Note: the PDK is modified. The flow below ran on ASAP7 with modified .lib files, in which the cells' delays, pin capacitances and power were randomly rescaled. The results are therefore not those of the original ASAP7. The other PDK files (.lef, .gds, wire RC) are unchanged.

## config.mk

```make
export PLATFORM = asap7
export DESIGN_NAME = divider_sequential
export DESIGN_NICKNAME = d
export VERILOG_FILES = /design/src/rtl/divider_sequential.sv
export SDC_FILE = /design/constraint.sdc
export NUM_CORES = 1
export LEC_CHECK = 0
export ABC_AREA = 0
export BUFFER_PORTS_ARGS = -buffer_cell BUFx3_ASAP7_75t_R
export CAP_MARGIN = 30
export CORE_UTILIZATION = 45
export CORNER = TC
export DETAILED_ROUTE_END_ITERATION = 7
export PLACE_DENSITY = 0.7
export SETUP_SLACK_MARGIN = 2.0
export SYNTH_ARGS = -nofsm -noshare
export SYNTH_HDL_FRONTEND = slang
export SYNTH_SLANG_ARGS = --single-unit
export TC_NLDM_LIB_FILES = /design/modified/asap7sc7p5t_AO_RVT_TT_nldm_211120.lib /design/modified/asap7sc7p5t_INVBUF_RVT_TT_nldm_220122.lib /design/modified/asap7sc7p5t_OA_RVT_TT_nldm_211120.lib /design/modified/asap7sc7p5t_SIMPLE_RVT_TT_nldm_211120.lib /design/modified/asap7sc7p5t_SEQ_RVT_TT_nldm_220123.lib
```

## constraint.sdc

```tcl
# times in ps, capacitances in fF
create_clock -name clk -period 200 [get_ports clk]
set_input_delay 10 -clock clk [delete_from_list [all_inputs] [get_ports clk]]
set_output_delay 10 -clock clk [all_outputs]
set_load 1 [all_outputs]
```

## src/rtl/divider_sequential.sv

```systemverilog
`default_nettype none
// ============================================================================
//  Module   : divider_sequential
//  Purpose  : Unsigned restoring shift-subtract divider. One quotient bit is
//             resolved per clock, MSB first, so a division takes
//             DIVIDEND_WIDTH cycles in RUN followed by a one-cycle DONE.
//
//  Ports    : clk            - single clock, rising edge
//             rst_n          - asynchronous active-low reset
//             start          - request a division (accepted in IDLE/DONE)
//             dividend       - unsigned dividend, latched on acceptance
//             divisor        - unsigned divisor, latched on acceptance
//             busy           - high while the iteration is running
//             done           - one-cycle pulse when results become valid
//             quotient       - unsigned quotient, held between operations
//             remainder      - unsigned remainder, held between operations
//             divide_by_zero - last accepted operation had divisor == 0
//
//  Options  : DIVIDER_ZERO_CHECK_EN - when defined, a zero divisor bypasses
//             the iteration, reports quotient all ones / remainder 0 and
//             raises divide_by_zero. When undefined, divide_by_zero is tied
//             low and a zero divisor runs the normal algorithm.
//
//  Revision : 1.0 - initial release
// ============================================================================
module divider_sequential #(
  parameter int DIVIDEND_WIDTH = 4,
  parameter int DIVISOR_WIDTH  = 2
) (
  input  logic                      clk,
  input  logic                      rst_n,
  input  logic                      start,
  input  logic [DIVIDEND_WIDTH-1:0] dividend,
  input  logic [DIVISOR_WIDTH-1:0]  divisor,
  output logic                      busy,
  output logic                      done,
  output logic [DIVIDEND_WIDTH-1:0] quotient,
  output logic [DIVISOR_WIDTH-1:0]  remainder,
  output logic                      divide_by_zero
);

  localparam int C_CNT_W = $clog2(DIVIDEND_WIDTH + 1);

  typedef enum logic [1:0] {
    S_IDLE = 2'd0,
    S_RUN  = 2'd1,
    S_DONE = 2'd2
  } state_t;

  state_t                      r_state;
  state_t                      w_state_next;

  // Dividend shift register: dividend bits leave at the MSB while quotient
  // bits enter at the LSB, so after the last iteration it holds the quotient.
  logic [DIVIDEND_WIDTH-1:0]   r_dvd;
  logic [DIVISOR_WIDTH-1:0]    r_divisor;
  logic [DIVISOR_WIDTH:0]      r_rem;
  logic [C_CNT_W-1:0]          r_count;
  logic [DIVIDEND_WIDTH-1:0]   r_quotient;
  logic [DIVISOR_WIDTH-1:0]    r_remainder;

  logic                        w_accept;
  logic                        w_last;
  logic                        w_zero_op;
  logic                        w_skip;
  logic [DIVISOR_WIDTH+1:0]    w_shift;
  logic                        w_qbit;
  logic [DIVISOR_WIDTH:0]      w_diff;
  logic [DIVISOR_WIDTH:0]      w_rem_next;

`ifdef DIVIDER_ZERO_CHECK_EN
  // r_zero marks a bypassed zero-divisor operation: it spends a single
  // cycle in RUN with busy suppressed, then reports the fixed result.
  logic r_zero;
  logic r_dbz;

  assign w_zero_op      = (divisor == '0);
  assign w_skip         = r_zero;
  assign divide_by_zero = r_dbz;
`else
  assign w_zero_op      = 1'b0;
  assign w_skip         = 1'b0;
  assign divide_by_zero = 1'b0;
`endif

  // One iteration: bring in the next dividend bit, trial-subtract, restore
  // on a negative result. The full previous remainder takes part in the
  // compare so that no bit of it is silently discarded.
  assign w_shift    = {r_rem, r_dvd[DIVIDEND_WIDTH-1]};
  assign w_qbit     = (w_shift >= {2'b00, r_divisor});
  assign w_diff     = w_shift[DIVISOR_WIDTH:0] - {1'b0, r_divisor};
  assign w_rem_next = w_qbit ? w_diff : w_shift[DIVISOR_WIDTH:0];
  assign w_last     = (r_count == C_CNT_W'(1));

  assign quotient   = r_quotient;
  assign remainder  = r_remainder;

  // --------------------------------------------------------------------------
  // State register
  // --------------------------------------------------------------------------
  always_ff @(posedge clk or negedge rst_n) begin
    if (!rst_n) begin
      r_state <= S_IDLE;
    end else begin
      r_state <= w_state_next;
    end
  end

  // --------------------------------------------------------------------------
  // Next-state and status outputs
  // --------------------------------------------------------------------------
  always_comb begin
    w_state_next = r_state;
    w_accept     = 1'b0;
    busy         = 1'b0;
    done         = 1'b0;
    case (r_state)
      S_IDLE: begin
        if (start) begin
          w_accept     = 1'b1;
          w_state_next = S_RUN;
        end
      end
      S_RUN: begin
        busy = !w_skip;
        if (w_last) begin
          w_state_next = S_DONE;
        end
      end
      S_DONE: begin
        done = 1'b1;
        if (start) begin
          w_accept     = 1'b1;
          w_state_next = S_RUN;
        end else begin
          w_state_next = S_IDLE;
        end
      end
      default: begin
        w_state_next = S_IDLE;
      end
    endcase
  end

  // --------------------------------------------------------------------------
  // Datapath. Visible results are written only on the final iteration edge,
  // i.e. exactly on entry to DONE.
  // --------------------------------------------------------------------------
  always_ff @(posedge clk or negedge rst_n) begin
    if (!rst_n) begin
      r_dvd       <= '0;
      r_divisor   <= '0;
      r_rem       <= '0;
      r_count     <= '0;
      r_quotient  <= '0;
      r_remainder <= '0;
`ifdef DIVIDER_ZERO_CHECK_EN
      r_zero      <= 1'b0;
      r_dbz       <= 1'b0;
`endif
    end else if (w_accept) begin
      r_dvd     <= dividend;
      r_divisor <= divisor;
      r_rem     <= '0;
      r_count   <= w_zero_op ? C_CNT_W'(1) : C_CNT_W'(DIVIDEND_WIDTH);
`ifdef DIVIDER_ZERO_CHECK_EN
      r_zero    <= w_zero_op;
`endif
    end else if (r_state == S_RUN) begin
      r_dvd   <= {r_dvd[DIVIDEND_WIDTH-2:0], w_qbit};
      r_rem   <= w_rem_next;
      r_count <= r_count - C_CNT_W'(1);
      if (w_last) begin
`ifdef DIVIDER_ZERO_CHECK_EN
        if (r_zero) begin
          r_quotient  <= '1;
          r_remainder <= '0;
          r_dbz       <= 1'b1;
        end else begin
          r_quotient  <= {r_dvd[DIVIDEND_WIDTH-2:0], w_qbit};
          r_remainder <= w_rem_next[DIVISOR_WIDTH-1:0];
          r_dbz       <= 1'b0;
        end
`else
        r_quotient  <= {r_dvd[DIVIDEND_WIDTH-2:0], w_qbit};
        r_remainder <= w_rem_next[DIVISOR_WIDTH-1:0];
`endif
      end
    end
  end

endmodule
`default_nettype wire

```

## asap7_excerpts/config.mk

```make
# From asap7/config.mk (excerpt)
# The design's config.mk overrides what is set with ?=.
export DONT_USE_CELLS          = *x1p*_ASAP7* *xp*_ASAP7*
export DONT_USE_CELLS          += SDF* ICG*
export IO_PLACER_H             ?= M4
export IO_PLACER_V             ?= M5
export MIN_ROUTING_LAYER       ?= M2
export MIN_CLK_ROUTING_LAYER   ?= M4
export MAX_ROUTING_LAYER       ?= M7
```

## asap7_excerpts/tech.lef

```lef
# From asap7/lef/asap7_tech_1x_201209.lef (excerpt)
LAYER M2
  TYPE ROUTING ;
  DIRECTION HORIZONTAL ;
  WIDTH 0.018 ;
  PITCH 0.045 0.036 ;
END M2
LAYER M3
  TYPE ROUTING ;
  DIRECTION VERTICAL ;
  PITCH 0.036 ;
  WIDTH 0.018 ;
END M3
LAYER M4
  TYPE ROUTING ;
  DIRECTION HORIZONTAL ;
  PITCH 0.048 ;
  WIDTH 0.024 ;
END M4
LAYER M5
  TYPE ROUTING ;
  DIRECTION VERTICAL ;
  PITCH 0.048 ;
  WIDTH 0.024 ;
END M5
LAYER M6
  TYPE ROUTING ;
  DIRECTION HORIZONTAL ;
  PITCH 0.064 ;
  WIDTH 0.032 ;
END M6
LAYER M7
  TYPE ROUTING ;
  DIRECTION VERTICAL ;
  PITCH 0.064 ;
  WIDTH 0.032 ;
  TYPE ROUTING ;
  DIRECTION VERTICAL ;
END M7
# From asap7/lef/asap7sc7p5t_28_R_1x_220121a.lef (excerpt)
SITE asap7sc7p5t
  CLASS CORE ;
  SIZE 0.054 BY 0.270 ;
END asap7sc7p5t
```

## asap7_excerpts/setRC.tcl

```tcl
# From asap7/setRC.tcl (excerpt)
# Resistance in kohm and capacitance in fF, per um of wire. Final timing uses extracted values instead.
set_layer_rc -layer M2 -resistance 4.62311E-02 -capacitance 1.84542E-01
set_layer_rc -layer M3 -resistance 3.63251E-02 -capacitance 1.53955E-01
set_layer_rc -layer M4 -resistance 2.03083E-02 -capacitance 1.89434E-01
set_layer_rc -layer M5 -resistance 1.93005E-02 -capacitance 1.71593E-01
set_layer_rc -layer M6 -resistance 1.18619E-02 -capacitance 1.76146E-01
set_layer_rc -layer M7 -resistance 1.25311E-02 -capacitance 1.47030E-01
set_wire_rc -signal -resistance 3.23151E-02 -capacitance 1.73323E-01
set_wire_rc -clock -resistance 5.13971E-02 -capacitance 1.44549E-01
```

## asap7_excerpts/modified/cells.lib

```liberty
/* Modified .lib (not the original ASAP7 values) */
/* Excerpt of the modified library that the flow read. Cells: for some kinds of gate, the type with
   the most instances after synthesis (run 1). Some cells of the worst setup path after layout (run
   1) are included. Delay tables are given for some arcs of that path, cut to the rows and columns
   near its slews and loads. Of an arc's conditions, only those that set its delay on the path are
   kept. The other tables are samples, cut to their first index points. All files have the units and
   conditions of the first. Everything else is left out. */
/* /design/modified/asap7sc7p5t_AO_RVT_TT_nldm_211120.lib (modified) */
library (asap7sc7p5t_AO_RVT_TT_nldm_211120) {
  delay_model : table_lookup;
  capacitive_load_unit (1,ff);
  leakage_power_unit : "1pW";
  time_unit : "1ps";
  voltage_unit : "1V";
  input_threshold_pct_fall : 50;
  input_threshold_pct_rise : 50;
  nom_voltage : 0.7;
  output_threshold_pct_fall : 50;
  output_threshold_pct_rise : 50;
  slew_lower_threshold_pct_fall : 10;
  slew_lower_threshold_pct_rise : 10;
  slew_upper_threshold_pct_fall : 90;
  slew_upper_threshold_pct_rise : 90;
  lu_table_template (delay_template_7x7_x1) {
    variable_1 : input_net_transition;
    variable_2 : total_output_net_capacitance;
  }
  power_lut_template (power_template_7x7_x1) {
    variable_1 : input_transition_time;
    variable_2 : total_output_net_capacitance;
  }
  cell (AO21x1_ASAP7_75t_R) {
    area : 0.08748;
    leakage_power () {
      value : 152.88;
    }
    pin (Y) {
      direction : output;
      function : "(A1 * A2) + (B)";
      internal_power () {
        related_pin : "B";
        when : "(!A1 * !A2)";
        rise_power (power_template_7x7_x1) {
          index_1 ("5, 10, 20");
          index_2 ("0.72, 1.44, 2.88");
          values ( \
            "0.203155, 0.211303, 0.217974", \
            "0.194793, 0.202481, 0.209398", \
            "0.1866, 0.19308, 0.201808" \
          );
        }
      }
    }
    pin (A1) {
      direction : input;
      capacitance : 0.394778;
    }
    pin (A2) {
      direction : input;
      capacitance : 0.404714;
    }
    pin (B) {
      direction : input;
      capacitance : 0.405223;
    }
  }
  cell (AO32x1_ASAP7_75t_R) {
    area : 0.11664;
    pin (Y) {
      direction : output;
      function : "(A1 * A2 * A3) + (B1 * B2)";
      timing () {
        related_pin : "A3";
        timing_sense : positive_unate;
        timing_type : combinational;
        when : "(A1 * A2 * B1 * !B2)";
        cell_fall (delay_template_7x7_x1) {
          index_1 ("5, 10, 20");
          index_2 ("0.72, 1.44");
          values ( \
            "18.5055, 20.645", \
            "19.3776, 21.5094", \
            "21.0305, 23.1676" \
          );
        }
      }
    }
    pin (A1) {
      direction : input;
      capacitance : 0.356703;
    }
    pin (A2) {
      direction : input;
      capacitance : 0.295979;
    }
    pin (A3) {
      direction : input;
      capacitance : 0.330382;
    }
    pin (B1) {
      direction : input;
      capacitance : 0.314566;
    }
    pin (B2) {
      direction : input;
      capacitance : 0.284804;
    }
  }
}
/* /design/modified/asap7sc7p5t_INVBUF_RVT_TT_nldm_220122.lib (modified) */
library (asap7sc7p5t_INVBUF_RVT_TT_nldm_211120) {
  lu_table_template (delay_template_7x7_x1) {
    variable_1 : input_net_transition;
    variable_2 : total_output_net_capacitance;
  }
  power_lut_template (power_template_7x7_x1) {
    variable_1 : input_transition_time;
    variable_2 : total_output_net_capacitance;
  }
  cell (BUFx2_ASAP7_75t_R) {
    area : 0.0729;
    leakage_power () {
      value : 102.319;
    }
    pin (Y) {
      direction : output;
      function : "A";
      timing () {
        related_pin : "A";
        timing_sense : positive_unate;
        timing_type : combinational;
        cell_rise (delay_template_7x7_x1) {
          index_1 ("5, 10, 20");
          index_2 ("1.44, 2.88, 5.76");
          values ( \
            "10.969, 13.1166, 16.9866", \
            "12.1204, 14.2229, 18.1638", \
            "14.2129, 16.3296, 20.1825" \
          );
        }
      }
      internal_power () {
        related_pin : "A";
        rise_power (power_template_7x7_x1) {
          index_1 ("5, 10");
          index_2 ("1.44, 2.88");
          values ( \
            "0.189434, 0.198493", \
            "0.185461, 0.193768" \
          );
        }
      }
    }
    pin (A) {
      direction : input;
      capacitance : 0.368653;
    }
  }
  cell (INVx1_ASAP7_75t_R) {
    area : 0.04374;
    leakage_power () {
      value : 61.9021;
    }
    pin (Y) {
      direction : output;
      function : "!A";
      timing () {
        related_pin : "A";
        timing_sense : negative_unate;
        timing_type : combinational;
        cell_fall (delay_template_7x7_x1) {
          index_1 ("10, 20");
          index_2 ("1.44, 2.88");
          values ( \
            "7.5181, 10.9792", \
            "9.89698, 13.6173" \
          );
        }
      }
    }
    pin (A) {
      direction : input;
      capacitance : 0.551736;
    }
  }
}
/* /design/modified/asap7sc7p5t_OA_RVT_TT_nldm_211120.lib (modified) */
library (asap7sc7p5t_OA_RVT_TT_nldm_211120) {
  lu_table_template (delay_template_7x7_x1) {
    variable_1 : input_net_transition;
    variable_2 : total_output_net_capacitance;
  }
  cell (OA21x2_ASAP7_75t_R) {
    area : 0.10206;
    leakage_power () {
      value : 170.709;
    }
    pin (Y) {
      direction : output;
      function : "(A1 * B) + (A2 * B)";
      timing () {
        related_pin : "A1";
        timing_sense : positive_unate;
        timing_type : combinational;
        cell_rise (delay_template_7x7_x1) {
          index_1 ("5, 10");
          index_2 ("1.44, 2.88, 5.76");
          values ( \
            "14.0934, 16.5575, 20.8344", \
            "15.1096, 17.572, 21.8436" \
          );
        }
      }
    }
    pin (A1) {
      direction : input;
      capacitance : 0.449294;
    }
    pin (A2) {
      direction : input;
      capacitance : 0.473762;
    }
    pin (B) {
      direction : input;
      capacitance : 0.46385;
    }
  }
}
/* /design/modified/asap7sc7p5t_SIMPLE_RVT_TT_nldm_211120.lib (modified) */
library (asap7sc7p5t_SIMPLE_RVT_TT_nldm_211120) {
  lu_table_template (delay_template_7x7_x1) {
    variable_1 : input_net_transition;
    variable_2 : total_output_net_capacitance;
  }
  cell (AND2x2_ASAP7_75t_R) {
    area : 0.08748;
    leakage_power () {
      value : 92.8673;
    }
    pin (Y) {
      direction : output;
      function : "(A * B)";
      timing () {
        related_pin : "A";
        timing_sense : positive_unate;
        timing_type : combinational;
        cell_rise (delay_template_7x7_x1) {
          index_1 ("20, 40, 80, 160");
          index_2 ("1.44, 2.88");
          values ( \
            "16.9183, 19.5471", \
            "19.7163, 22.389", \
            "23.736, 26.5232", \
            "29.0681, 31.9793" \
          );
        }
      }
    }
    pin (A) {
      direction : input;
      capacitance : 0.396327;
    }
    pin (B) {
      direction : input;
      capacitance : 0.431584;
    }
  }
  cell (FAx1_ASAP7_75t_R) {
    area : 0.20412;
    leakage_power () {
      value : 269.48;
    }
    pin (CON) {
      direction : output;
      function : "(!A * !B) + (!A * !CI) + (!B * !CI)";
      timing () {
        related_pin : "CI";
        timing_sense : negative_unate;
        timing_type : combinational;
        when : "(!A * B)";
        cell_rise (delay_template_7x7_x1) {
          index_1 ("10, 20");
          index_2 ("0.72, 1.44, 2.88");
          values ( \
            "18.4665, 23.8074, 34.3235", \
            "21.2431, 26.6642, 37.1659" \
          );
        }
      }
    }
    pin (SN) {
      direction : output;
      function : "(A * B * !CI) + (A * !B * CI) + (!A * B * CI) + (!A * !B * !CI)";
    }
    pin (A) {
      direction : input;
      capacitance : 1.79042;
    }
    pin (B) {
      direction : input;
      capacitance : 1.95678;
    }
    pin (CI) {
      direction : input;
      capacitance : 1.46457;
    }
  }
  cell (NAND2x1_ASAP7_75t_R) {
    area : 0.08748;
    leakage_power () {
      value : 94.8849;
    }
    pin (Y) {
      direction : output;
      function : "(!A) + (!B)";
      timing () {
        related_pin : "A";
        timing_sense : negative_unate;
        timing_type : combinational;
        cell_rise (delay_template_7x7_x1) {
          index_1 ("5, 10, 20");
          index_2 ("0.72, 1.44");
          values ( \
            "9.13185, 11.7403", \
            "10.6414, 13.3355", \
            "13.8606, 16.504" \
          );
        }
      }
    }
    pin (A) {
      direction : input;
      capacitance : 0.841656;
    }
    pin (B) {
      direction : input;
      capacitance : 0.841781;
    }
  }
  cell (NOR2x1_ASAP7_75t_R) {
    area : 0.08748;
    leakage_power () {
      value : 50.0583;
    }
    pin (Y) {
      direction : output;
      function : "(!A * !B)";
      timing () {
        related_pin : "A";
        timing_sense : negative_unate;
        timing_type : combinational;
        cell_rise (delay_template_7x7_x1) {
          index_1 ("5, 10");
          index_2 ("0.72, 1.44, 2.88");
          values ( \
            "7.12204, 9.27502, 13.5164", \
            "8.27587, 10.4459, 14.7093" \
          );
        }
      }
    }
    pin (A) {
      direction : input;
      capacitance : 0.771047;
    }
    pin (B) {
      direction : input;
      capacitance : 0.783229;
    }
  }
  cell (OR2x2_ASAP7_75t_R) {
    area : 0.08748;
    leakage_power () {
      value : 180.223;
    }
    pin (Y) {
      direction : output;
      function : "(A) + (B)";
      timing () {
        related_pin : "B";
        timing_sense : positive_unate;
        timing_type : combinational;
        cell_fall (delay_template_7x7_x1) {
          index_1 ("10, 20");
          index_2 ("1.44, 2.88");
          values ( \
            "25.5446, 29.1739", \
            "28.961, 32.5909" \
          );
        }
      }
    }
    pin (A) {
      direction : input;
      capacitance : 0.481381;
    }
    pin (B) {
      direction : input;
      capacitance : 0.494726;
    }
  }
  cell (TIEHIx1_ASAP7_75t_R) {
    area : 0.04374;
    leakage_power () {
      value : 0.701466;
    }
    pin (H) {
      direction : output;
      function : "1";
    }
  }
  cell (XNOR2x2_ASAP7_75t_R) {
    area : 0.16038;
    leakage_power () {
      value : 302.767;
    }
    pin (Y) {
      direction : output;
      function : "(A * B) + (!A * !B)";
      timing () {
        related_pin : "B";
        timing_sense : negative_unate;
        timing_type : combinational;
        when : "!A";
        cell_fall (delay_template_7x7_x1) {
          index_1 ("5, 10");
          index_2 ("1.44, 2.88");
          values ( \
            "28.6688, 31.7384", \
            "29.915, 32.9562" \
          );
        }
      }
    }
    pin (A) {
      direction : input;
      capacitance : 0.748944;
    }
    pin (B) {
      direction : input;
      capacitance : 0.724068;
    }
  }
}
/* /design/modified/asap7sc7p5t_SEQ_RVT_TT_nldm_220123.lib (modified) */
library (asap7sc7p5t_SEQ_RVT_TT_nldm_220123) {
  lu_table_template (delay_template_7x7) {
    variable_1 : input_net_transition;
    variable_2 : total_output_net_capacitance;
  }
  power_lut_template (passive_power_template_7x1) {
    variable_1 : input_transition_time;
  }
  cell (DFFASRHQNx1_ASAP7_75t_R) {
    area : 0.37908;
    leakage_power () {
      value : 210.645;
    }
    pin (QN) {
      direction : output;
      function : "IQN";
      timing () {
        related_pin : "CLK";
        timing_sense : non_unate;
        timing_type : rising_edge;
        cell_rise (delay_template_7x7) {
          index_1 ("5, 10, 20");
          index_2 ("0.72, 1.44");
          values ( \
            "50.2603, 55.3431", \
            "51.9505, 57.0317", \
            "55.2388, 60.3369" \
          );
        }
      }
    }
    pin (CLK) {
      direction : input;
      capacitance : 0.347174;
      internal_power () {
        when : "(!D * !RESETN * !SETN * !QN)";
        rise_power (passive_power_template_7x1) {
          index_1 ("5, 10");
          values ( \
            "0.304396, 0.301083" \
          );
        }
      }
    }
    pin (D) {
      direction : input;
      capacitance : 0.421259;
    }
    pin (RESETN) {
      direction : input;
      capacitance : 0.554842;
    }
    pin (SETN) {
      direction : input;
      capacitance : 0.809588;
    }
    ff (IQN,IQNN) {
      clear : "!SETN";
      clocked_on : "CLK";
      next_state : "!D";
      preset : "!RESETN";
    }
  }
}
```

The following results are with the modified .lib, not the original.
Word-level counts from Yosys, hierarchy flattened
Cells that the tools add are included.
{ "totals": {"ff_bits": 20, "word_cells": 36, "output_inout_bits": 9, "in_bits": 9} }
{ "classes": {"n_lt_le_gt_ge": 1, "n_mux": 15, "eq_ne": 5, "reduce_logical": 5, "addsub": 2, "bitwise_logic": 1} }
{ "op_table": {"columns": ["operator", "n"], "rows": [
  ["two-way mux 3 bit", 5],
  ["two-way mux 4 bit", 2],
  ["case mux 2 bit (3 select lines)", 1],
  ["two-way mux 1 bit", 5],
  ["greater-or-equal comparator 4 x 2 -> 1 bit", 1],
  ["two-way mux 2 bit", 2],
  ["inequality test 2 bit (second input constant)", 2],
  ["== test 3 x 1 -> 1 bit (second input constant)", 1],
  ["AND reduction 3 bit", 1],
  ["subtractor 3 x 1 -> 3 bit (second input constant)", 1],
  ["subtractor 3 x 2 -> 3 bit", 1],
  ["== test 2 x 1 -> 1 bit (second input constant)", 1],
  ["== test 2 bit (second input constant)", 1],
  ["zero test 2 bit", 1],
  ["AND reduction 2 bit", 1],
  ["nonzero test 2 bit", 1],
  ["OR reduction 2 bit", 1],
  ["NOT 1 bit", 1]
]} }

Longest topological paths before layout
Gate-level depths: netlist (run 1).
{ "depth": {"depth_word": 5, "mapped_depth": 8, "depth_no_buf": 7} }

Worst setup path after synthesis (run 1)
Ideal clock, no wire load.
{ "synth_path": {"path_kind": "reg-to-reg", "startpoint": "register r_divisor[0]", "endpoint": "register r_rem[0]", "required_time_ps": 193.1, "period_less_slack_ps": 206.6, "stages_incl_launch_ff": 8, "n_path_buf": 1, "setup_ps": 6.9, "arrival_time_ps": 199.6, "path_slack_ps": -6.6, "cell_sequence": "DFFASRHQNx1 > OR2x2 > FAx1 > AND2x2 > AO21x1 > XNOR2x2 > AO32x1 > BUFx2"} }
{ "synth_between": {"elab_chain_len": 4, "word_cells_on_any_way": 5, "classes_between": "add/sub (1); order compare (1); mux (3)"} }
{ "synth_lines": {"columns": ["element", "line_no", "rtl"], "rows": [
  ["from (decl)", "56", "logic [DIVISOR_WIDTH-1:0] r_divisor;"],
  ["from (signal assigned)", "163", "r_divisor <= divisor;"],
  ["greater-or-equal comparator 4 x 2 -> 1 bit / subtractor 3 x 2 -> 3 bit (equally long branches)", "90, 91", null],
  ["two-way mux 3 bit *", "92", "assign w_rem_next = w_qbit ? w_diff : w_shift[DIVISOR_WIDTH:0];"],
  ["two-way mux 3 bit *", "169", "end else if (r_state == S_RUN) begin"],
  ["two-way mux 3 bit *", "161", "end else if (w_accept) begin"],
  ["to (signal assigned)", "171", "r_rem <= w_rem_next;"],
  ["to (decl)", "57", "logic [DIVISOR_WIDTH:0] r_rem;"]
]} }
Every way passes the cells marked *; elsewhere a longest branch is shown, timed or not. The select of a mux whose other input is x is not followed.
A chain may end at the register's enable or synchronous reset.

Worst setup path after layout (run 1)
{ "layout_path": {"startpoint": "register r_dvd[3]", "endpoint": "register r_rem[0]"} }
{ "layout_between": {"elab_chain_len": 4, "word_cells_on_any_way": 5, "classes_between": "add/sub (1); order compare (1); mux (3)"} }
{ "layout_lines": {"columns": ["element", "line_no", "rtl"], "rows": [
  ["from (decl)", "55", "logic [DIVIDEND_WIDTH-1:0] r_dvd;"],
  ["from (signal assigned)", "162", "r_dvd <= dividend;"],
  ["from (signal assigned)", "170", "r_dvd <= {r_dvd[DIVIDEND_WIDTH-2:0], w_qbit};"],
  ["greater-or-equal comparator 4 x 2 -> 1 bit / subtractor 3 x 2 -> 3 bit (equally long branches)", "90, 91", null],
  ["two-way mux 3 bit *", "92", null],
  ["two-way mux 3 bit *", "169", null],
  ["two-way mux 3 bit *", "161", null]
]} }
Marks and branches as above.

Cells and area after synthesis (run 1), for the excerpt's cell types
{ "synth_cell_usage": {"columns": ["cell_type", "n", "total_area_um2"], "rows": [
  ["DFFASRHQNx1", 20, 7.582],
  ["INVx1", 18, 0.787],
  ["BUFx2", 13, 0.948],
  ["AO21x1", 12, 1.050],
  ["AO32x1", 7, 0.816],
  ["AND2x2", 6, 0.525],
  ["OA21x2", 4, 0.408],
  ["NAND2x1", 4, 0.350],
  ["OR2x2", 4, 0.350],
  ["XNOR2x2", 2, 0.321],
  ["NOR2x1", 2, 0.175],
  ["FAx1", 1, 0.204],
  ["TIEHIx1", 1, 0.044],
  ["types not in the excerpt (11)", 14, 1.371],
  ["all cells", 108, 14.930]
]} }

Worst setup path after layout (run 1), arc by arc
Extracted parasitics: loads include the wires, and delays are computed at the effective capacitance, not at the whole load.
{ "layout_launch": {"path_kind": "reg-to-reg", "launch_clock_arrival_ps": 26.7} }
{ "layout_path_arcs": {"columns": ["cell_type", "pins", "edges", "input_wire_delay_ps", "input_slew_ps", "output_load_fF", "arc_delay_ps", "t_out_ps"], "rows": [
  ["DFFASRHQNx1", "CLK -> QN", "rise -> rise", 0.0, 18.8, 0.68, 54.5, 81.2],
  ["INVx1", "A -> Y", "rise -> fall", 0.1, 17.9, 2.17, 11.2, 92.4],
  ["OR2x2", "B -> Y", "fall -> fall", 0.2, 14.0, 1.62, 27.3, 119.9],
  ["FAx1", "CI -> CON", "fall -> rise", 0.1, 12.7, 1.23, 23.0, 143.0],
  ["AND2x2", "A -> Y", "rise -> rise", 0.1, 40.3, 2.40, 21.5, 164.6],
  ["AO21x1", "A2 -> Y", "rise -> rise", 0.1, 12.1, 0.88, 12.2, 176.8],
  ["XNOR2x2", "B -> Y", "rise -> fall", 0.1, 7.9, 0.86, 28.2, 205.1],
  ["AO32x1", "A3 -> Y", "fall -> fall", 0.0, 8.2, 0.73, 19.1, 224.2]
]} }
{ "layout_capture": {"arrival_time_ps": 224.3, "required_time_ps": 222.5, "path_slack_ps": -1.8} }

The following results are with the modified .lib, not the original.
==> impl_results.md, run 1 <==
* RSZ-0062 raised after global routing: true
* Setup Buffers After CTS at 0
* Setup TNS at -1.77 ps
* VDD IR max at 21.5 mV
* Wire per inst at 1.30 um
* Period utilisation layout at 101%
* Critical-path top delay cell: DFFASRHQNx1
* Drt total wl at 245 um
* Initial core utilization at 46.0%
* Crit Path Category: reg2reg
* Violations in the final reports: setup timing
* Most frequent cells in the layout: 20 x DFFASRHQNx1, 20 x TIEHIx1, 18 x INVx1, 16 x BUFx3, 15 x BUFx2
* Critical path arrival at 224 ps
* Worst-path cell chain: INVx1 > OR2x2 > FAx1 > AND2x2 > AO21x1 > XNOR2x2 > AO32x1
* Antenna Nets Post-Route at 0
* CP max FO at 4
* # nets final at 158
* Skew-Pair Late Insertion Delay at 27 ps
* Gpl congestion at 0.470
* Fillers at 168
* IO Pins at 18
* Number of detailed-route iterations in the first pass at 2
* Max Clk Rate at 4960 MHz
* DR WL M4 at 26 um
* Mapped Area at 14.9 um^2
* Cell Pwr Density at 40000 nW/um^2
* Core ar. at 32.5 um^2
* Area grow syn2layout at 26.7%
* Area taken by multi-input logic gates at 5.07 um^2
* First-pass GRT wire length at 408 um
* Share of cells above drive strength 1 at 36.7%
* Total track usage at 5.51%
* Detailed Place HPWL at 186 um
* Distinct cells, synth at 24
* Average size of a mapped cell at 0.138 um^2
* Worst path max stage delay at 55 ps
* Wl on M2 at 88 um
* Slew @ Worst Pin at 44.5 ps
* Vias in the first global route at 973
* Cts bufs inserted at 3
* Worst Path Buf+Inv at 1
* Vias per inst at 5.22
* CP endpoint kind: flip-flop
* Required @ worst endpoint at 223 ps
* Row cnt at 21
* Post-synthesis sequential area ratio at 50.8%
* Vias at 987
* Reg area at 7.58 um^2
* Synth top area cells: DFFASRHQNx1 51%, AO21x1 7.0%, BUFx2 6.3%, AO32x1 5.5%, INVx1 5.3%
* Initial DRC count at 40
* DR WL M3 at 121 um
* P_leak at 10.7 nW
* Clock net sink count at 20
* Die Y at 7.76 um
* Yosys top cell by area: DFFASRHQNx1
* I/O Buffers at 16
* Yosys reg bits at 20
* Hold Vio Cnt, Final at 0
* Share of the synthesized area in the top cell type at 50.8%
* Die X at 7.76 um
* Fin worst setup slack at -1.77 ps
* Status: complete, but fails checks
* CTS tree: done
* Hold slack at 1.47 ps
* CP Launch Type: flip-flop
* MaxCap Viol Count at 0
* Slew Viols, Final at 0
* Antenna Cells at 0
* Clk root buf: BUFx2
* Die area at 60.2 um^2
* Worst path top cell family by delay: flip-flops
* Min cycle time layout at 202 ps
* CTS max path bufs at 2
* Gr ovfl total at 0
* Mapped Cells at 108
* Overall power at 756 uW
* Clock transition at path regs at 19 ps
* Drt drc at 0
* Relative slew slack at 86.1%
* Yosys warns at 1
* HP Class: in2async
* Worst-case clock skew at 2.12 ps
* Final Setup Violations at 1
* Largest net degree at the start of global routing at 21
* H-tree depth at 1
[where the power goes]
part | internal (mW) | total (mW) | switching [mW]
Combinational | 0.309 | 0.438 | 0.129
Clock | 0.0270 | 0.0568 | 0.0297
Sequential | 0.230 | 0.261 | 0.0306
Total | 0.567 | 0.756 | 0.189
[stage by stage]
step | std cells | setup slack [ps] | instance area [um^2] | utilization, %
2_1_floorplan | 127 | -3.93 | 15.8 | -
3_3_place_gp | 173 | 4.46 | 17.7 | 54.5
3_5_place_dp | 173 | -0.133 | 17.7 | 54.5
4_1_cts | 188 | -2.77 | 18.8 | 58.0
5_1_grt | 189 | -7.05 | 18.9 | 58.3
6_report | 189 | -1.77 | 18.9 | 58.3
[layer usage]
layer / track usage [%] / vias to the layer above / part of all wire (%)
M5: 2.25 / 0 / 3.7
M1: - / 388 / -
M6: 0 / 0 / 0
M3: 11.4 / 54 / 49
M2: 11.0 / 532 / 36
M7: 0 / - / 0
M4: 2.52 / 13 / 11
[worst min-delay path, delay by kind of cell]
kind	cells	cell delay, ps
buf+inv	4	50
[cell usage after synthesis]
| cell type | count |
|---|---|
| OR3x1 | 1 |
| BUFx6f | 1 |
| INVx2 | 1 |
| OR2x2 | 4 |
| NAND2x1 | 4 |
| TIELOx1 | 1 |
| XNOR2x2 | 2 |
| AND2x2 | 6 |
| NOR3x1 | 1 |
| BUFx2 | 13 |
| BUFx3 | 2 |
| NOR2x1 | 2 |
| OR5x1 | 1 |
| OA21x2 | 4 |
| AND4x1 | 1 |
| AOI21x1 | 2 |
| AND3x1 | 2 |
| AO32x1 | 7 |
| DFFASRHQNx1 | 20 |
| INVx3 | 1 |
| TIEHIx1 | 1 |
| INVx1 | 18 |
| FAx1 | 1 |
| AO21x1 | 12 |
[sequential cells by signal, summed over array words and instances, names as in the netlist]
| register | count |
|---|---|
| quotient | 4 |
| r_dvd | 4 |
| r_count | 3 |
| r_rem | 3 |
| r_divisor | 2 |
| r_state | 2 |
| remainder | 2 |
[worst paths after layout]
| path | start | endpoint | slack, ps | cells after the start |
|---|---|---|---|---|
| setup / recovery | r_dvd[3] | r_rem[0] | -2 | 7 |
| hold / removal | rst_n | quotient[1] | 1 | 4 |
| setup reg to reg | r_dvd[3] | r_rem[0] | -2 | 7 |
| hold reg to reg | quotient[1] | quotient[1] | 59 | 2 |
| max in group asynchronous | rst_n | r_count[1] | 183 | 4 |
| min in group clk | dividend[1] | r_dvd[1] | 7 | 4 |
[timing repair]
action / in CTS / in global routing
cloned: 0 / 0
resized for setup: 0 / 0
endpoints found under the hold margin: 26 / 1
endpoints found under the setup margin: 2 / 3
hold buffers: 11 / 1
[cells by family after synthesis]
family | Yosys count | share of synthesized area (%)
and+or+nand+nor | 22 | 13.7
AOI/OAI and AO/OA | 25 | 16.8
adders and majority gates | 1 | 1.37
xor gates and xnor gates | 2 | 2.15
DFF | 20 | 50.8
buffers and inverters | 36 | 14.6
other | 2 | 0.586
[final cells by class]
cell class / count / share of cell area, %
flip-flops and latches: 20 / 40.1
repair buffers: 32 / 15.1
inverters: 20 / 4.86
tie cells: 21 / 4.86
well taps: 42 / 6.48
clock buffers: 4 / 1.77
multi-input cells: 50 / 26.8
No activity file was read; power rests on OpenSTA's default activity.
==> inputs of run 2 (changes only) <==
--- a/config.mk
+++ b/config.mk
@@ -13,4 +13,5 @@
 export DETAILED_ROUTE_END_ITERATION = 7
-export PLACE_DENSITY = 0.7
+export PLACE_DENSITY = 0.67
 export SETUP_SLACK_MARGIN = 2.0
+export SLEW_MARGIN = 10
 export SYNTH_ARGS = -nofsm -noshare
==> constraint.sdc (replaced) <==
# times in ps, capacitances in fF
create_clock -name clk -period 225 [get_ports clk]
set_input_delay 11.25 -clock clk [delete_from_list [all_inputs] [get_ports clk]]
set_output_delay 11.25 -clock clk [all_outputs]
set_load 2 [all_outputs]
The following results are with the modified .lib, not the original.
==> impl_results.md, run 2 (synthesis gave the netlist of run 1 again) <==
* CTS max path bufs at 2 (unchanged)
* Hold_buf cts at 9 (-2)
* Die Y at 7.76 um (unchanged)
* Initial DRC count at 11 (-73%)
* Critical path arrival at 228 ps (+4 ps)
* IO Pins at 18 (unchanged)
* Fillers at 181 (+7.7%)
* Vias per inst at 5.26 (+0.74%)
* Antenna Nets Post-Route at 0 (unchanged)
* Row cnt at 21 (unchanged)
* Cts bufs inserted at 3 (unchanged)
* Crit Path Category: reg2reg
* CP Launch Type: flip-flop
* R2R cell count at 6 (-1)
* Gr ovfl total at 0 (unchanged)
* Most frequent cells in the layout: 20 x DFFASRHQNx1, 20 x TIEHIx1, 18 x INVx1, 16 x BUFx3, 13 x BUFx2
* CP endpoint kind: flip-flop
* Gpl congestion at 0.485 (+3.0%)
* Fin cells at 184 (-2.6%)
* Clock transition at path regs at 18 ps (about the same)
* Skew-Pair Late Insertion Delay at 26 ps (about the same)
* Max Clk Rate at 4880 MHz (-1.4%)
* Worst setup startpoint: r_divisor[0]
* Total track usage at 5.42% (-0.098 points)
* Detailed Place HPWL at 181 um (-2.8%)
* Worst-case clock skew at 1.89 ps (-0.229 ps)
* Crit path depth at 6 (-1)
* Share of cells above drive strength 1 at 34.5% (-2.2 points)
* Number of detailed-route iterations in the first pass at 2 (unchanged)
* Worst Path Buf+Inv at 0 (-1)
* Status: completed
* Reg2reg end: r_rem[0]
* Final Setup Violations at 0 (-1)
* I/O Buffers at 16 (unchanged)
* Area grow syn2layout at 22.8%
* Drt drc at 0 (unchanged)
* Setup TNS at 0 ps (+1.77 ps)
* Worst path top cell family by delay: flip-flops
* Overall power at 652 uW (-14%)
* Vias at 968 (-1.9%)
* Placed insts at 170 (-1.7%)
* Wire per inst at 1.28 um (-1.5%)
* Clk root buf: BUFx2
* RSZ-0062 raised after global routing: false
* R2R setup slack at 20 ps (+22 ps)
* Core ar. at 32.5 um^2 (unchanged)
* Vias in the first global route at 944 (-3.0%)
* Die area at 60.2 um^2 (unchanged)
* CP Capture Point: r_rem[0]
* Final core utilization at 56.5% (-1.8 points)
* H-tree depth at 1 (unchanged)
* Worst path max stage delay at 64 ps (+10 ps)
* Post_cts resized at 0 (unchanged)
* Area taken by multi-input logic gates at 5.07 um^2 (unchanged)
* Min cycle time layout at 205 ps (+2.94 ps)
* Relative slew slack at 86.4% (+0.28 points)
* Antenna Cells at 0 (unchanged)
* Hold Vio Cnt, Final at 0 (unchanged)
* Required @ worst endpoint at 249 ps (+26 ps)
* First-pass GRT wire length at 402 um (-1.5%)
* Cell Pwr Density at 35600 nW/um^2 (-11%)
* # nets final at 153 (-3.2%)
* Slew Viols, Final at 0 (unchanged)
* Reg2reg start: r_divisor[0]
* P_leak at 10.1 nW (-5.5%)
* HP Class: in2reg
* Slew @ Worst Pin at 43.6 ps (-0.890 ps)
* VDD IR max at 19.6 mV (-8.9%)
* Worst-path cell chain: OR2x2 > FAx1 > AND2x2 > AO21x1 > XNOR2x2 > AO32x1
* Drt total wl at 235 um (-4.1%)
* CP max FO at 4 (unchanged)
* Critical-path top delay cell: DFFASRHQNx1
* Initial core utilization at 46.0% (unchanged)
* Reg area at 7.58 um^2 (unchanged)
* Setup Buffers After CTS at 0 (unchanged)
* Largest net degree at the start of global routing at 21 (unchanged)
* CTS tree: done
* Die X at 7.76 um (unchanged)
* Clock net sink count at 20 (unchanged)
* Period utilisation layout at 91.0% (-9.9 points)
* MaxCap Viol Count at 0 (unchanged)
run 2: final cells by class:
class	instances	area share, %
multi-input combinational	50	27.7
tap	42	6.68
clock buffer	4	1.83
tie	21	5.01
timing repair buffer	27	12.4
inverter	20	5.01
sequential	20	41.4
run 2: power by group:
part	internal [mW]	leakage, nW	switching [mW]
clock network	0.0240	0.256	0.0251
registers	0.205	2.58	0.0289
logic	0.255	7.31	0.115
total	0.484	10.1	0.168
run 2: worst min-delay path by stage:
stage,startpoint,cells after the start,end,slack (ps)
after CTS,dividend[3],3,r_dvd[3],0.2
after global routing,dividend[0],3,r_dvd[0],1
after floorplan,rst_n,0,quotient[0],-9
final,dividend[0],3,r_dvd[0],2
after detailed placement,rst_n,1,remainder[0],6
after global placement,rst_n,1,remainder[1],6
run 2: layer usage:
metal	wire, um	track usage (%)	up-vias
M7	0	0	-
M6	0	0	0
M5	8	2.11	0
M4	27	2.10	11
M3	113	11.0	62
M2	85	11.4	517
M1	-	-	378
run 2: worst reg2reg max path, stage by stage, from the launching register on:
cell	delay [ps]
DFFASRHQNx1	64
OR2x2	33
FAx1	23
AND2x2	23
AO21x1	12
XNOR2x2	28
AO32x1	18
run 2: metrics by stage:
stage	area [um^2]	setup WS, ps	hold WS (ps)
2_1_floorplan	15.8	18.4	-9.49
5_1_grt	18.3	14.8	1.15
3_5_place_dp	17.3	20.3	5.66
3_3_place_gp	17.3	26.0	5.73
4_1_cts	18.3	20.1	0.200
6_report	18.3	20.3	2.25
==> inputs of run 3 (changes only) <==
Settings changed: CTS_CLUSTER_DIAMETER from default to 40, PLACE_DENSITY 0.67 to 0.65, SKIP_LAST_GASP from default to 1.
The following results are with the modified .lib, not the original.
==> impl_results.md, run 3 (synthesis gave the netlist of run 1 again) <==
* CTS max path bufs at 2 (unchanged)
* Min cycle time layout at 206 ps (+1.08 ps)
* RSZ-0062 raised after global routing: false
* CP max FO at 4 (unchanged)
* R2R cell count at 6 (unchanged)
* DR WL M3 at 108 um (-4.4%)
* Sw power at 168 uW (about the same)
* Core ar. at 32.5 um^2 (unchanged)
* Relative slew slack at 85.8% (-0.59 points)
* Drt total wl at 236 um (+0.43%)
* Hold Vio Cnt, Final at 0 (unchanged)
* CP endpoint kind: flip-flop
* Initial DRC count at 10 (-1)
* Clock transition at path regs at 18 ps (about the same)
* Slew @ Worst Pin at 45.4 ps (+1.88 ps)
* Required @ worst endpoint at 250 ps (about the same)
* Final Setup Violations at 0 (unchanged)
* HP Class: in2reg
* Gpl congestion at 0.477 (-1.7%)
* Clock power frac at 7.6% (about the same)
* Total track usage at 5.28% (-0.14 points)
* Worst-case clock skew at 2.05 ps (+0.161 ps)
* Hold_sp: start
* Skew-Pair Late Insertion Delay at 27 ps (about the same)
* Worst hold path cell count at 3 (unchanged)
* Reg2reg end: r_rem[0]
* Row cnt at 21 (unchanged)
* Gr ovfl total at 0 (unchanged)
* VDD IR max at 19.3 mV (-1.8%)
* Sequential share of power at 35.8% (about the same)
* Clock net sink count at 20 (unchanged)
* Wire per inst at 1.28 um (-0.12%)
* Drt drc at 0 (unchanged)
* MaxCap Viol Count at 0 (unchanged)
* Status: completed
* First-pass GRT wire length at 397 um (-1.2%)
* H-tree depth at 1 (unchanged)
* IO Pins at 18 (unchanged)
* Hold_buf cts at 10 (+1)
* Detailed Place HPWL at 176 um (-2.9%)
* CP Launch Type: flip-flop
* Setup TNS at 0 ps (unchanged)
* Final core utilization at 56.7% (+0.22 points)
* Share of cells above drive strength 1 at 35.0% (+0.46 points)
* Die X at 7.76 um (unchanged)
* Antenna Nets Post-Route at 0 (unchanged)
* R2R setup slack at 19 ps (about the same)
* Most frequent cells in the layout: 20 x DFFASRHQNx1, 20 x TIEHIx1, 18 x INVx1, 16 x BUFx3, 14 x BUFx2
* Largest net degree at the start of global routing at 21 (unchanged)
* Max Clk Rate at 4860 MHz (-0.53%)
* Worst Hold End: r_dvd[0]
* Critical path arrival at 230 ps (+2 ps)
* Slew Viols, Final at 0 (unchanged)
* Setup Buffers After CTS at 0 (unchanged)
* Switching share of power at 25.8% (about the same)
* DR WL M4 at 26 um (-3.7%)
* Cell Pwr Density at 35400 nW/um^2 (-0.40%)
* I/O Buffers at 16 (unchanged)
* Clk root buf: BUFx2
* Reg2reg start: r_divisor[0]
* Wl on M2 at 90 um (+5.9%)
* Comb pwr share at 56.5% (-0.2 points)
* Internal power at 484 uW (about the same)
* Vias at 966 (-0.21%)
* Die Y at 7.76 um (unchanged)
* Vias in the first global route at 951 (+0.74%)
* Cts bufs inserted at 3 (unchanged)
* Period utilisation layout at 91.5% (+0.48 points)
* Vias per inst at 5.22 (-0.75%)
* P_leak at 10.2 nW (+0.50%)
* Number of detailed-route iterations in the first pass at 4 (+2)
* # nets final at 154 (+0.65%)
* CTS tree: done
* Area grow syn2layout at 23.2%
* Die area at 60.2 um^2 (unchanged)
* Crit Path Category: reg2reg
* Antenna Cells at 0 (unchanged)
* Initial core utilization at 46.0% (unchanged)
* Post_cts resized at 0 (unchanged)
## run 3: layout make-up
cell class,instances,area (um^2)
timing repair buffer,28,2.35
fill,165,14.1
inverter,20,0.919
clock buffer,4,0.335
tie,21,0.919
tap,42,1.22
multi-input combinational,50,5.07
sequential,20,7.58
## run 3: metal layers
layer / global-route usage (%) / up-vias / part of all wire (%)
M7: 0 / - / 0
M6: 0 / 0 / 0
M5: 2.25 / 0 / 4.7
M4: 2.38 / 12 / 11
M3: 10.6 / 54 / 46
M2: 10.8 / 520 / 38
M1: - / 380 / -
## run 3: worst max-delay path by stage
stage               slack, ps         start        to  cells after the start
CTS                        19  r_divisor[0]  r_rem[0]                      6
floorplan                  18  r_divisor[0]  r_rem[0]                      7
detailed placement         21  r_divisor[0]  r_rem[0]                      6
finish                     19  r_divisor[0]  r_rem[0]                      6
global placement           26  r_divisor[0]  r_rem[0]                      6
global route               12  r_divisor[0]  r_rem[0]                      6
## run 3: power by group through the flow
stage	registers [mW]	logic, mW	clock network [mW]
3_3_place_gp	0.237	0.363	0
6_report	0.234	0.369	0.0499
3_5_place_dp	0.237	0.366	0
4_1_cts	0.234	0.370	0.0514
5_1_grt	0.236	0.383	0.0544
2_1_floorplan	0.233	0.374	0
## run 3: stage by stage
step           power, mW  instance area, um^2  setup WS (ps)  instances  hold slack [ps]
4_1_cts            0.655                 18.3           19.5        184            0.525
3_3_place_gp       0.600                 17.3           26.3        170             5.90
3_5_place_dp       0.603                 17.3           20.6        170             5.88
2_1_floorplan      0.606                 15.8           18.4        127            -9.49
6_report           0.652                 18.4           19.2        185             2.73
5_1_grt            0.674                 18.4           12.3        185            0.983
## run 3: critical path, stage by stage, from the launching register on
cell and delay [ps]:
DFFASRHQNx1 65, OR2x2 33, FAx1 23, AND2x2 23
AO21x1 12, XNOR2x2 28, AO32x1 18
